**src/rtl/mod_reduction_arbiter.sv**
```systemverilog
// ---------------------------------------------------------------------------
// mod_reduction_arbiter
//
// Shares one ModReduction unit among NREQ requesters. A round-robin search
// starting at ptr picks a requester in IDLE, its 2*width-bit operand is
// latched onto red_a and red_enable is raised for the whole job. When the
// reducer signals done (or the watchdog expires) the result is returned to
// the winner together with a one-cycle, one-hot ack.
//
// Ports
//   clk         rising-edge clock
//   reset       synchronous, active-high reset
//   req         per-requester request, held with operand until ack
//   req_a       packed operands, requester i at [(i+1)*2*width-1 : i*2*width]
//   ack         one-hot, one-cycle completion pulse
//   result      reduced value, valid while ack is nonzero
//   err         high with ack when the job was aborted by the watchdog
//   busy        high while a job is running or being acknowledged
//   red_enable  reducer enable, high only in BUSY
//   red_a       reducer operand, registered and stable for the whole job
//   red_done    reducer completion (ignored outside BUSY)
//   red_r       reducer result
// ---------------------------------------------------------------------------
module mod_reduction_arbiter #(
  parameter int NREQ    = 4,
  parameter int width   = 128,
  parameter int TIMEOUT = 1024
) (
  input  logic                      clk,
  input  logic                      reset,
  input  logic [NREQ-1:0]           req,
  input  logic [NREQ*2*width-1:0]   req_a,
  output logic [NREQ-1:0]           ack,
  output logic [width-1:0]          result,
  output logic                      err,
  output logic                      busy,
  output logic                      red_enable,
  output logic [2*width-1:0]        red_a,
  input  logic                      red_done,
  input  logic [width-1:0]          red_r
);

  localparam int AW  = 2 * width;
  localparam int IW  = (NREQ > 1) ? $clog2(NREQ) : 1;
  localparam int WDW = $clog2(TIMEOUT + 1);

  localparam logic [1:0] ST_IDLE = 2'd0;
  localparam logic [1:0] ST_BUSY = 2'd1;
  localparam logic [1:0] ST_RESP = 2'd2;

  // Registered state
  logic [1:0]       state_q, state_d;
  logic [IW-1:0]    ptr_q, ptr_d;
  logic [IW-1:0]    gnt_q, gnt_d;
  logic [WDW-1:0]   wd_q, wd_d;
  logic [AW-1:0]    red_a_q, red_a_d;
  logic             red_enable_q, red_enable_d;
  logic [NREQ-1:0]  ack_q, ack_d;
  logic [width-1:0] result_q, result_d;
  logic             err_q, err_d;
  logic             busy_q, busy_d;

  // Combinational helpers
  logic             pick_found_s;
  logic [IW-1:0]    pick_idx_s;
  logic [IW:0]      cand_s;
  logic [AW-1:0]    pick_op_s;
  logic [IW-1:0]    ptr_inc_s;

  // Round-robin search: walk the offsets from high to low so the last hit
  // written is the one closest to ptr (the highest-priority candidate).
  always_comb begin
    pick_found_s = 1'b0;
    pick_idx_s   = '0;
    cand_s       = '0;
    for (int i = NREQ - 1; i >= 0; i--) begin
      cand_s = {1'b0, ptr_q} + (IW + 1)'(i);
      if (cand_s >= (IW + 1)'(NREQ)) begin
        cand_s = cand_s - (IW + 1)'(NREQ);
      end else begin
        cand_s = cand_s;
      end
      if (req[cand_s[IW-1:0]]) begin
        pick_found_s = 1'b1;
        pick_idx_s   = cand_s[IW-1:0];
      end else begin
        pick_found_s = pick_found_s;
      end
    end
  end

  // Operand multiplexer for the candidate winner.
  always_comb begin
    pick_op_s = '0;
    for (int i = 0; i < NREQ; i++) begin
      if (pick_idx_s == IW'(i)) begin
        pick_op_s = req_a[i*AW +: AW];
      end else begin
        pick_op_s = pick_op_s;
      end
    end
  end

  // Next pointer is one past the served requester, wrapping at NREQ.
  always_comb begin
    if (gnt_q == IW'(NREQ - 1)) begin
      ptr_inc_s = '0;
    end else begin
      ptr_inc_s = gnt_q + IW'(1);
    end
  end

  // Sequencer next-state logic: IDLE grants, BUSY waits for done or the
  // watchdog, RESP pulses ack and advances the round-robin pointer.
  always_comb begin
    state_d      = state_q;
    ptr_d        = ptr_q;
    gnt_d        = gnt_q;
    wd_d         = wd_q;
    red_a_d      = red_a_q;
    red_enable_d = red_enable_q;
    ack_d        = '0;
    result_d     = result_q;
    err_d        = err_q;
    busy_d       = busy_q;

    case (state_q)
      ST_IDLE: begin
        if (pick_found_s) begin
          state_d      = ST_BUSY;
          gnt_d        = pick_idx_s;
          red_a_d      = pick_op_s;
          wd_d         = '0;
          red_enable_d = 1'b1;
          busy_d       = 1'b1;
        end else begin
          state_d      = ST_IDLE;
          red_enable_d = 1'b0;
          busy_d       = 1'b0;
        end
      end

      ST_BUSY: begin
        wd_d = wd_q + WDW'(1);
        // done wins over the watchdog when both happen in the same cycle
        if (red_done) begin
          state_d      = ST_RESP;
          result_d     = red_r;
          err_d        = 1'b0;
          red_enable_d = 1'b0;
          ack_d[gnt_q] = 1'b1;
        end else if (wd_q == WDW'(TIMEOUT - 1)) begin
          state_d      = ST_RESP;
          result_d     = '0;
          err_d        = 1'b1;
          red_enable_d = 1'b0;
          ack_d[gnt_q] = 1'b1;
        end else begin
          state_d      = ST_BUSY;
          red_enable_d = 1'b1;
        end
      end

      ST_RESP: begin
        // No grant here: red_enable stays low for RESP plus IDLE so the
        // reducer always sees a fresh rising edge for the next job.
        state_d      = ST_IDLE;
        ptr_d        = ptr_inc_s;
        red_enable_d = 1'b0;
        busy_d       = 1'b0;
        result_d     = '0;
        err_d        = 1'b0;
      end

      default: begin
        state_d      = ST_IDLE;
        red_enable_d = 1'b0;
        busy_d       = 1'b0;
        result_d     = '0;
        err_d        = 1'b0;
        wd_d         = '0;
      end
    endcase
  end

  // State and output registers with synchronous reset.
  always_ff @(posedge clk) begin
    if (reset) begin
      state_q      <= ST_IDLE;
      ptr_q        <= '0;
      gnt_q        <= '0;
      wd_q         <= '0;
      red_a_q      <= '0;
      red_enable_q <= 1'b0;
      ack_q        <= '0;
      result_q     <= '0;
      err_q        <= 1'b0;
      busy_q       <= 1'b0;
    end else begin
      state_q      <= state_d;
      ptr_q        <= ptr_d;
      gnt_q        <= gnt_d;
      wd_q         <= wd_d;
      red_a_q      <= red_a_d;
      red_enable_q <= red_enable_d;
      ack_q        <= ack_d;
      result_q     <= result_d;
      err_q        <= err_d;
      busy_q       <= busy_d;
    end
  end

  assign ack        = ack_q;
  assign result     = result_q;
  assign err        = err_q;
  assign busy       = busy_q;
  assign red_enable = red_enable_q;
  assign red_a      = red_a_q;

endmodule

```
**config.mk**
```make
export PLATFORM = ihp-sg13g2
export DESIGN_NAME = mod_reduction_arbiter
export DESIGN_NICKNAME = d
export VERILOG_FILES = /design/src/rtl/mod_reduction_arbiter.sv
export SDC_FILE = /design/constraint.sdc
export NUM_CORES = 1
export LEC_CHECK = 0
export BUFFER_PORTS_ARGS = -buffer_cell sg13g2_buf_1
export CORE_AREA = 22 22 507 510
export CTS_BUF_LIST = sg13g2_buf_2 sg13g2_buf_4 sg13g2_buf_8
export CTS_CLUSTER_DIAMETER = 40
export DETAILED_ROUTE_END_ITERATION = 10
export DIE_AREA = 0 0 529 532
export HOLD_SLACK_MARGIN = 0.06
export PLACE_DENSITY = 0.36
export REMOVE_ABC_BUFFERS = 1
export SYNTH_ARGS = -nofsm -noshare
export SYNTH_HDL_FRONTEND = slang
export SYNTH_SLANG_ARGS = --single-unit
```
**constraint.sdc**
```tcl
create_clock -name clk -period 1.8 [get_ports clk]
set_clock_uncertainty 0.1 [all_clocks]
set_input_delay 0.27 -clock clk [delete_from_list [all_inputs] [get_ports clk]]
set_output_delay 0.27 -clock clk [all_outputs]
set_load 0.005 [all_outputs]
```
# [After elaboration in Yosys (flattened, before gate mapping)]
# Index checks and enable logic that the tools add are counted.
[word_totals] regBits=408 in_bits=1159 output_inout_bits=391 word_cells=94
[classes] add_sub_neg=9 order_cmp=10 n_eq_ne=9 mux=46 bitwise_logic=3 reduce_logical=7
[op_table] cell="$mux 256" n=4
[op_table] cell="$mux 128" n=2
[op_table] cell="$pmux 128 s2" n=1
[op_table] cell="$pmux 11 s3" n=1
[op_table] cell="$mux 2" n=11
[op_table] cell="$lt 2x3->1 const B" n=5
[op_table] cell="$mux 1" n=15
[op_table] cell="$add 11x1->11 const B" n=1
[op_table] cell="$eq 11x10->1 const B" n=1
[op_table] cell="$mux 11" n=1
[op_table] cell="$ge 3x3->1 const B" n=3
[op_table] cell="$bmux 1 s2" n=4
[op_table] cell="$eq 2x2->1 const B" n=4
[op_table] cell="$mux 4" n=2
[op_table] cell="$sub 2x1->2 const B" n=4
[op_table] cell="$add 2x2->3 const B" n=2
[op_table] cell="$pmux 1 s2" n=3
[op_table] cell="$reduce_and 2->1" n=3
[op_table] cell="$eq 2x1->1 const B" n=2
[op_table] cell="$logic_not 2->1" n=2
[op_table] cell="$pmux 2 s2" n=1
[op_table] cell="$add 2x1->3 const B" n=1
[op_table] cell="$ge 2x3->1 const B" n=1
[op_table] cell="$ne 3x3->1 const B" n=1
[op_table] cell="other kinds (7)" n=9

# [Depth between registers and ports, before layout]
# Gate-level depths: netlist of the first run.
[logic_depth] depth_word=14 mapped_depth=10 depth_no_buf=5

# [Least setup slack after synthesis of the first run]
# OpenSTA, ideal clock, no wires.
[synth_timing] path_type="in2reg" startpoint="input req[2]" endpoint="register red_a_q[0], in the netlist red_a[0]" setup_ps=127 t_arrival_ps=1169 slack_ps=404 path_stages=10 path_buffers=5 path_cell_list="buf_8 -> nor2b_1 -> a221oi_1 -> buf_8 -> or2_1 -> buf_4 -> buf_8 -> buf_8 -> a21oi_1 -> o21ai_1"
[synth_between] elab_chain_len=11 word_cells_on_any_way=25
[synth_lines] item="from (decl)" line_no="31" text="input logic [NREQ-1:0] req,"
[synth_lines] item="$bmux 1 s2" line_no="83" text="if (req[cand_s[IW-1:0]]) begin"
[synth_lines] item="$mux 1 (implied by the code)" line_no="83"
[synth_lines] item="$mux 2 (4 in series)" line_no="83"
[synth_lines] item="$logic_not 2->1" line_no="96" text="if (pick_idx_s == IW'(i)) begin"
[synth_lines] item="$mux 256 (4 in series)" line_no="96"
[synth_lines] item="to (signal assigned)" line_no="204" text="red_a_q <= red_a_d;"
[synth_lines] item="to (decl)" line_no="56" text="logic [AW-1:0] red_a_q, red_a_d;"
# Parallel ways exist; a longest one is shown, timed or not. The select of a mux whose other input is x is not followed.
# A chain may end at the register's enable or synchronous reset.

==> impl_metrics.py, run 1 <==
metrics = {
    "place": {
        "hpwl_um": 257000,
        "routabilityCongestion": 0.692,
        "numPortBuffers": 1549,
    },
    "timing": {
        "fin_crit_sh": 0.980,
        "fanout_violations": 1,
        "max-slew-margin-rel": 0.819,
        "holdWs_ns": 0.130,
        "fmax_ghz": 0.567,
        "rsz0062_at_grt": "true",
        "fin_crit_ns": 1.76,
        "final-hold-violation-count": 0,
        "slew_viol_final": 0,
        "setup_violations": 0,
        "tightest_slew_ns": 0.454,
    },
    "floorplan": {
        "start_util": 0.189,
        "die_y_um": 532,
        "tapcell.inserted": 0,
        "fp-row-count": 128,
        "core-area_sq_um": 235000,
        "design.die.area_sq_um": 281000,
        "die_w_um": 529,
        "ios": 1550,
    },
    "synth": {
        "synth_comb_area_leader": "compound AO/OA/AOI/OAI gates",
        "yosysSeqAreaShare": 0.450,
        "synth_compound_area_frac": 0.255,
        "synthSimpleGateAreaFrac": 0.195,
        "synth_top_area_frac": 0.450,
        "ys_ff_latch": 407,
        "synthTopCellsByCount": "a221oi_1, dfrbpq_1, and2_1",
        "synth_area_sq_um": 44400,
        "synth-xor-area-share": 0.000655,
        "synth_ff_type": "dfrbpq_1",
        "yosysTopAreaCell": "dfrbpq_1",
        "avgSynthCellArea_sq_um": 16.7,
        "synthDistinctLibCells": 34,
        "synthCells": 2653,
        "ys_warn_count": 1,
        "synth.area.mux_share": 0,
        "yosysMostFrequentCell": "a221oi_1",
        "synthTopCellsByArea": "dfrbpq_1, a221oi_1, and2_1",
    },
    "critical_path": {
        "cp-start-kind": "primary input",
        "worstReg2RegStart": "ptr_q[1]$_SDFFE_PP0P_",
        "cp_max_fo": 8,
        "cp-end-kind": "register",
        "arrival_ns": 2.01,
        "crit_start": "reset",
        "cp.required_ns": 2.05,
        "crit_type": "in2reg",
    },
    "power_and_ir_drop": {
        "combinationalPowerShare": 0.200,
        "pwr-share-clk": 0.381,
        "power_frac_seq": 0.419,
        "internal_power_w": 0.0255,
        "swShare": 0.236,
        "power_leakage_nw": 9950,
        "switchingPower_w": 0.00786,
        "power_density_nw_per_um2": 385,
        "finalPower_w": 0.0334,
        "ir_drop_mv": 8.23,
    },
    "cells_and_area": {
        "drive_gt1_frac": 0.0950,
        "nets": 7461,
        "fillers": 15192,
        "syn_to_final_growth_pct": 95.7,
    },
    "global_route": {
        "antenna_found_initial": 42,
        "grt_remaining_overflow": 0,
        "grt_pass1_wl_um": 383000,
        "track_usage": 0.131,
        "grt_pass1_vias": 37537,
        "grt_max_degree": 17,
    },
    "detailed_routing": {
        "drt_iter0_drc": 3008,
        "drcViolationCount": 0,
        "firstDrtPassIters": 5,
        "detail-route-antenna-nets": 0,
        "routed_wirelength_um": 299000,
        "via_per_inst": 5.72,
        "routedWlPerCell_um": 46.6,
        "vias": 36623,
    },
    "worst_hold_path": {
        "min_path_type": "in2reg",
        "hp-start": "req_a[167]",
    },
    "status": {
        "status": "finished with violations",
        "violations": "fanout limit",
    },
    "clock_network": {
        "clockRootBuffer": "buf_8",
        "clock_path_buffers": 4,
        "cts_tree": "built",
        "cts_made_buffers": 186,
        "cts_num_sinks": 407,
        "cts.clk_slew.worst_paths_ns": 0.02,
        "clock_latency_ns": 0.48,
        "cts_max_level": 5,
    },
    "run": {
        "maxCapViolCount": 0,
    },
}
[through the flow]
step	std cells	TNS [ns]	util	worst slack, ns	instance area [sq um]
floorplan	2747	-2972.52	-	-12.07	43500
global placement	4954	-24.70	0.266	-0.280	62400
detailed placement	4961	-36.18	0.266	-0.395	62500
CTS	6304	0	0.363	0.00725	85100
global route	6403	-0.0472	0.370	-0.0216	86800
finish	6408	0	0.370	0.0364	86800
[cell families after synthesis]
| group | after synthesis |
|---|---|
| AOI/OAI and AO/OA | 940 |
| xor gates and xnor gates | 2 |
| buffers and inverters | 415 |
| DFF | 407 |
| other | 1 |
| and+or+nand+nor | 888 |
[cell usage in the layout (no fill, tap or decap), types with 3 or more instances in the layout]
cell type | synthesis | final
dfrbpq_1 | 407 | 404
dlygate4sd3_1 | 0 | 1144
a22oi_1 | 6 | 6
a221oi_1 | 420 | 420
nand2_1 | 16 | 16
nand4_1 | 5 | 5
inv_1 | 102 | 146
a21o_1 | 131 | 131
nand2b_1 | 167 | 167
nand3_1 | 6 | 6
or2_1 | 4 | 4
antennanp | 0 | 8
a21oi_2 | 2 | 4
o21ai_1 | 268 | 268
nor3_2 | 3 | 3
buf_8 | 48 | 314
nor2_1 | 23 | 22
buf_16 | 0 | 14
a21oi_1 | 113 | 111
buf_1 | 28 | 1873
dfrbpq_2 | 0 | 3
nand3b_1 | 167 | 167
and2_1 | 388 | 388
buf_2 | 170 | 159
nor3_1 | 94 | 94
inv_2 | 1 | 35
buf_4 | 66 | 69
tiehi | 1 | 407
nor2b_1 | 5 | 5
[sequential cells by signal, indices dropped and copies added, names as in the netlist]
register and count:
red_a 256, gnt_q 2, result 128, ptr_q 2
state_q 2, ack 4, err 1, busy 1
wd_q 11
[worst paths after layout]
| check | end | slack [ns] | cells after the start |
|---|---|---|---|
| setup reg to reg | red_a[9]$_SDFFE_PP0P_ | 0.12 | 10 |
| hold reg to reg | err$_SDFFE_PP0P_ | 0.19 | 2 |
| hold / removal | red_a[167]$_SDFFE_PP0P_ | 0.13 | 5 |
| setup / recovery | result[86]$_SDFFE_PP0P_ | 0.04 | 10 |
[layer usage]
layer,global-route usage,part of all wire,wire (um),vias up
Metal4,0.00944,0.050,14900,104
Metal3,0.239,0.50,150000,1645
Metal1,-,-,-,17177
Metal5,0.000669,0.0047,1400,-
Metal2,0.279,0.44,132000,17697
[layout make-up]
cell class	count	area [sq um]	share of cell area
Clock inverter	80	504	0.00581
Sequential cell	407	19900	0.230
Tie cell	407	2950	0.0340
Inverter	103	566	0.00652
Timing Repair Buffer	3367	37900	0.437
Multi-Input combinational cell	1830	20000	0.231
Clock buffer	206	4860	0.0560
Antenna cell	8	43.5	0.000502
[critical path: stages]
cell           delay, ns
dlygate4sd3_1       0.38
buf_1               0.10
buf_2               0.14
buf_2               0.13
nor4_1              0.18
or2_1               0.17
buf_8               0.12
buf_1               0.13
buf_1               0.21
a21o_1              0.16
[power groups by stage]
stage / Clock, W / Combinational [W] / Sequential, W
after floorplan: 0 / 0.00248 / 0.0139
after global placement: 0 / 0.00488 / 0.0141
after detailed placement: 0 / 0.00485 / 0.0141
after CTS: 0.0128 / 0.00646 / 0.0140
after global routing: 0.0134 / 0.00716 / 0.0140
final: 0.0127 / 0.00667 / 0.0140
[timing repair]
| item | CTS | global route |
|---|---|---|
| setup buffers | 6 | 3 |
| hold endpoints to repair | 397 | 94 |
| gates resized for setup | 5 | 28 |
| hold buffers | 1051 | 94 |
| pin swaps | 4 | 22 |
| endpoints found under the setup margin | 43 | 108 |
No activity file was read; power rests on OpenSTA's default activity.
==> run 2, diff against run 1 <==
--- a/config.mk
+++ b/config.mk
@@ -8,12 +8,10 @@
 export BUFFER_PORTS_ARGS = -buffer_cell sg13g2_buf_1
 export CORE_AREA = 22 22 507 510
 export CTS_BUF_LIST = sg13g2_buf_2 sg13g2_buf_4 sg13g2_buf_8
-export CTS_CLUSTER_DIAMETER = 40
+export CTS_CLUSTER_DIAMETER = 60
 export DETAILED_ROUTE_END_ITERATION = 10
 export DIE_AREA = 0 0 529 532
 export HOLD_SLACK_MARGIN = 0.06
-export PLACE_DENSITY = 0.36
-export REMOVE_ABC_BUFFERS = 1
 export SYNTH_ARGS = -nofsm -noshare
 export SYNTH_HDL_FRONTEND = slang
 export SYNTH_SLANG_ARGS = --single-unit
==> impl_metrics.py, run 2 (same netlist as run 1, synthesis figures left out) <==
metrics = {
    "timing": {
        "slew_viol_final": 0,
        "final-hold-violation-count": 0,
        "holdWs_ns": 0.0928,
        "fin_ws_ns": 0.0210,
        "fanout_violations": 1,
        "fin_crit_ns": 1.78,
        "max-slew-margin-rel": 0.851,
        "tightest_slew_ns": 0.374,
        "setup_violations": 0,
        "fmax_ghz": 0.562,
        "tns_ns": 0,
        "fin_crit_sh": 0.988,
    },
    "cells_and_area": {
        "nets": 7263,
        "drive_gt1_frac": 0.0742,
        "layout_commonest_cell": "buf_1",
        "layout_common_cells": "buf_1, dlygate4sd3_1, a221oi_1",
        "syn_to_final_growth_pct": 86.9,
        "fillers": 14415,
        "stdcell_count": 6180,
        "largest_reg_flops": 256,
        "fin_util": 0.353,
    },
    "status": {
        "status": "finished with violations",
        "violations": "fanout limit",
    },
    "floorplan": {
        "ios": 1550,
        "design.die.area_sq_um": 281000,
        "tapcell.inserted": 0,
        "die_y_um": 532,
        "die_w_um": 529,
        "fp-row-count": 128,
        "core-area_sq_um": 235000,
        "start_util": 0.189,
    },
    "clock_network": {
        "clock_latency_ns": 0.41,
        "cts.clk_slew.worst_paths_ns": 0.03,
        "cts_made_buffers": 93,
        "cts_tree": "built",
        "cts_num_sinks": 407,
        "clock_path_buffers": 3,
        "clockRootBuffer": "buf_8",
        "cts_max_level": 4,
    },
    "run": {
        "maxCapViolCount": 0,
    },
    "place": {
        "preCtsSetupSlack_ns": -0.397,
        "hpwl_um": 244000,
        "routabilityCongestion": 0.744,
        "numPortBuffers": 1549,
        "dp_cells": 4904,
    },
    "power_and_ir_drop": {
        "power_density_nw_per_um2": 343,
        "power_leakage_nw": 10300,
        "ir_drop_mv": 9.22,
    },
    "worst_hold_path": {
        "min_path_type": "in2reg",
        "holdPathStages": 3,
    },
    "detailed_routing": {
        "wl_metal3_um": 144000,
        "routedWlPerCell_um": 50.8,
        "wl_metal2_um": 121000,
        "drt_iter0_drc": 4955,
        "vias": 40573,
        "drcViolationCount": 0,
        "route.metal4.wl_um": 42200,
        "via_per_inst": 6.57,
        "firstDrtPassIters": 5,
        "routed_wirelength_um": 314000,
        "detail-route-antenna-nets": 0,
    },
    "global_route": {
        "grt_pass1_wl_um": 397000,
        "grt_max_degree": 17,
        "grt_remaining_overflow": 0,
        "grt_pass1_vias": 37855,
        "antenna_found_initial": 86,
        "track_usage": 0.135,
    },
    "critical_path": {
        "arrival_ns": 1.96,
        "cp.required_ns": 1.98,
        "reg2reg_depth": 8,
        "cp_max_fo": 8,
        "crit_type": "reg2reg",
        "cp-start-kind": "register",
        "cp-end-kind": "register",
    },
}
run 2: changes by cell type in the layout (fill, tap and decap cells not counted), moves of 2 or more:
cell / delta
a21oi_1: -3
buf_2: -28
buf_4: -9
inv_1: -35
a21oi_2: +3
buf_1: -2
dlygate4sd3_1: -55
antennanp: +17
inv_2: -22
buf_16: +2
inv_4: +11
inv_8: +6
buf_8: -113
run 2: critical path: stages (launching register included):
cell and delay (ns):
dfrbpq_2 0.21, buf_1 0.09, nor2b_2 0.04, o21ai_1 0.17, buf_8 0.16, buf_1 0.20
nand3b_1 0.17, a221oi_1 0.34, nand2b_1 0.16
run 2: final timing paths:
check / start / slack [ns] / endpoint
max: ptr_q[0]$_SDFFE_PP0P_ / 0.02 / red_a[90]$_SDFFE_PP0P_
min: req_a[588] / 0.09 / red_a[76]$_SDFFE_PP0P_
max reg2reg: ptr_q[0]$_SDFFE_PP0P_ / 0.02 / red_a[90]$_SDFFE_PP0P_
min reg2reg: err$_SDFFE_PP0P_ / 0.20 / err$_SDFFE_PP0P_
run 2: stage by stage:
step	power [W]	instance area (sq um)
after detailed placement	0.0186	61800
after global placement	0.0185	61700
after floorplan	0.0158	47300
after CTS	0.0278	81300
after global routing	0.0292	82900
final	0.0285	82900
run 2: per-layer routing:
metal / vias to the layer above / track usage / share of wire
Metal5: - / 0.00584 / 0.021
Metal4: 600 / 0.0377 / 0.13
Metal3: 4258 / 0.228 / 0.46
Metal2: 18992 / 0.275 / 0.39
Metal1: 16723 / - / -
run 2: cell type report:
cell class	instances	area, sq um	share of cell area
Inverter	103	562	0.00678
Timing Repair Buffer	3262	36400	0.439
Tie cell	407	2950	0.0356
Antenna cell	25	136	0.00164
Clock inverter	40	386	0.00466
Sequential cell	407	19900	0.241
Clock buffer	106	2500	0.0302
Multi-Input combinational cell	1830	20000	0.242
run 2: repair_timing:
action,4_1_cts,5_1_grt
cloned,0,0
hold buffers,1012,77
pin swaps,4,11
setup buffers,7,9
resized for setup,5,25
endpoints found under the setup margin,124,132
endpoints found under the hold margin,385,77
run 2: report_power, final:
part           internal (W)  total, W  switching [W]
sequential           0.0135    0.0140       0.000479
combinational       0.00330   0.00663        0.00333
clock               0.00450   0.00786        0.00335
==> run 3, diff against run 2 <==
==> constraint.sdc (replaced) <==
create_clock -name clk -period 1.8 [get_ports clk]
set_clock_uncertainty 0.1 [all_clocks]
set_input_delay 0.09 -clock clk [delete_from_list [all_inputs] [get_ports clk]]
set_output_delay 0.09 -clock clk [all_outputs]
set_load 0.005 [all_outputs]
==> impl_metrics.py, run 3 (same netlist as run 1, synthesis figures left out) <==
metrics = {
    "global_route": {
        "grt_max_degree": 17,
        "grt_pass1_wl_um": 393000,
        "track_usage": 0.134,
        "grt_pass1_vias": 37202,
        "grt_remaining_overflow": 0,
        "antenna_found_initial": 73,
    },
    "clock_network": {
        "clock_latency_ns": 0.41,
        "cts_tree": "built",
        "clockRootBuffer": "buf_8",
        "cts_num_sinks": 407,
        "cts.clk_slew.worst_paths_ns": 0.03,
        "clock_path_buffers": 3,
        "cts_max_level": 4,
        "cts_made_buffers": 91,
    },
    "status": {
        "violations": "fanout limit, setup timing",
        "status": "finished with violations",
    },
    "cells_and_area": {
        "drive_gt1_frac": 0.0596,
        "layout_common_cells": "buf_1, dlygate4sd3_1, a221oi_1",
        "nets": 7337,
        "fillers": 14371,
        "final_cell_area_sq_um": 83400,
        "largest_reg_flops": 256,
        "layout_commonest_cell": "buf_1",
        "syn_to_final_growth_pct": 87.9,
    },
    "timing": {
        "max-slew-margin-rel": 0.863,
        "tns_ns": -0.203,
        "tightest_slew_ns": 0.345,
        "slew_viol_final": 0,
        "fin_crit_sh": 1.06,
        "setup_violations": 4,
        "final-hold-violation-count": 0,
        "fmax_ghz": 0.522,
        "fin_ws_ns": -0.116,
        "rsz0062_at_grt": "true",
        "holdWs_ns": 0.145,
        "fin_crit_ns": 1.92,
        "fanout_violations": 1,
    },
    "detailed_routing": {
        "firstDrtPassIters": 5,
        "routedWlPerCell_um": 51.2,
        "drt_iter0_drc": 5604,
        "via_per_inst": 6.64,
        "detail-route-antenna-nets": 0,
        "vias": 41450,
        "routed_wirelength_um": 320000,
        "drcViolationCount": 0,
    },
    "place": {
        "hpwl_um": 243000,
        "numPortBuffers": 1549,
        "preCtsSetupSlack_ns": -0.272,
        "placed_cell_area_sq_um": 60200,
        "routabilityCongestion": 0.765,
    },
    "critical_path": {
        "crit_start": "reset",
        "cp-start-kind": "primary input",
        "rrSetupSlack_ns": -0.10,
        "cp_max_fo": 8,
        "cp-end-kind": "register",
        "reg2reg_to": "red_a[86]$_SDFFE_PP0P_",
        "reg2reg_depth": 11,
        "crit_type": "in2reg",
        "cp.required_ns": 1.95,
        "worstReg2RegStart": "state_q[0]$_SDFF_PP0_",
        "crit_path_end": "red_a[86]$_SDFFE_PP0P_",
        "arrival_ns": 2.07,
    },
    "floorplan": {
        "ios": 1550,
        "start_util": 0.189,
        "die_y_um": 532,
        "core-area_sq_um": 235000,
        "design.die.area_sq_um": 281000,
        "die_w_um": 529,
        "tapcell.inserted": 0,
        "fp-row-count": 128,
    },
    "worst_hold_path": {
        "min_path_type": "in2reg",
        "hp-start": "req_a[414]",
    },
    "run": {
        "maxCapViolCount": 0,
    },
    "power_and_ir_drop": {
        "power_leakage_nw": 10300,
        "ir_drop_mv": 9.69,
        "power_density_nw_per_um2": 341,
    },
}
-- run 3: cell count changes in the layout (fill, tap and decap cells not counted), moves of 2 or more --
cell           delta
inv_4             -3
buf_8            -31
buf_1            +21
antennanp         -9
inv_1             +4
dlygate4sd3_1   +134
a21oi_1           +2
buf_16           -14
buf_2            -10
buf_4            -22
a21oi_2           -2
inv_2             -5
-- run 3: layout make-up --
type	instances	area [sq um]	share of cell area
Timing Repair Buffer	3338	36900	0.443
Multi-Input combinational cell	1830	20000	0.240
Sequential cell	407	19900	0.239
Tie cell	407	2950	0.0354
Clock buffer	108	2550	0.0306
Inverter	103	562	0.00675
Clock inverter	35	321	0.00385
Antenna cell	16	87.1	0.00104
-- run 3: timing repair --
action                     in CTS  in global routing
hold buffers                 1001                222
pin swaps                       3                 13
hold endpoints to repair      399                219
resized for setup               3                 27
setup endpoints to repair     254                185
setup buffers                   7                  7
-- run 3: where the power goes --
group / total (W) / internal (W) / switching [W]
Combinational: 0.00663 / 0.00326 / 0.00336
Clock: 0.00786 / 0.00455 / 0.00330
Sequential: 0.0140 / 0.0135 / 0.000481
-- run 3: worst min-delay path by stage --
stage                                    to  slack [ns]  depth (start not counted)
global route        red_a[123]$_SDFFE_PP0P_        0.06                          4
CTS                  red_a[50]$_SDFFE_PP0P_       -0.21                          4
floorplan           red_a[171]$_SDFFE_PP0P_        0.13                          2
detailed placement  red_a[158]$_SDFFE_PP0P_        0.19                          3
global placement     red_a[90]$_SDFFE_PP0P_        0.19                          3
finish              red_a[158]$_SDFFE_PP0P_        0.14                          4
-- run 3: critical path, stage by stage --
cell           delay (ns)
dlygate4sd3_1        0.41
buf_1                0.19
buf_1                0.18
a21oi_2              0.06
buf_4                0.09
buf_4                0.09
buf_8                0.10
buf_1                0.16
buf_4                0.15
and2_1               0.12
a221oi_1             0.24
nand2b_1             0.18
-- run 3: stage by stage --
stage,std cells,util,power [W]
after floorplan,3059,-,0.0158
after global placement,4846,0.256,0.0183
after detailed placement,4849,0.256,0.0184
after CTS,6000,0.339,0.0275
after global routing,6236,0.355,0.0292
final,6244,0.355,0.0285
-- run 3: layer usage --
metal   global-route usage  vias up  wire (um)
Metal4              0.0398      547      44500
Metal5             0.00503        -       5800
Metal2               0.271    19548     123000
Metal3               0.226     4500     146000
Metal1                   -    16855          -
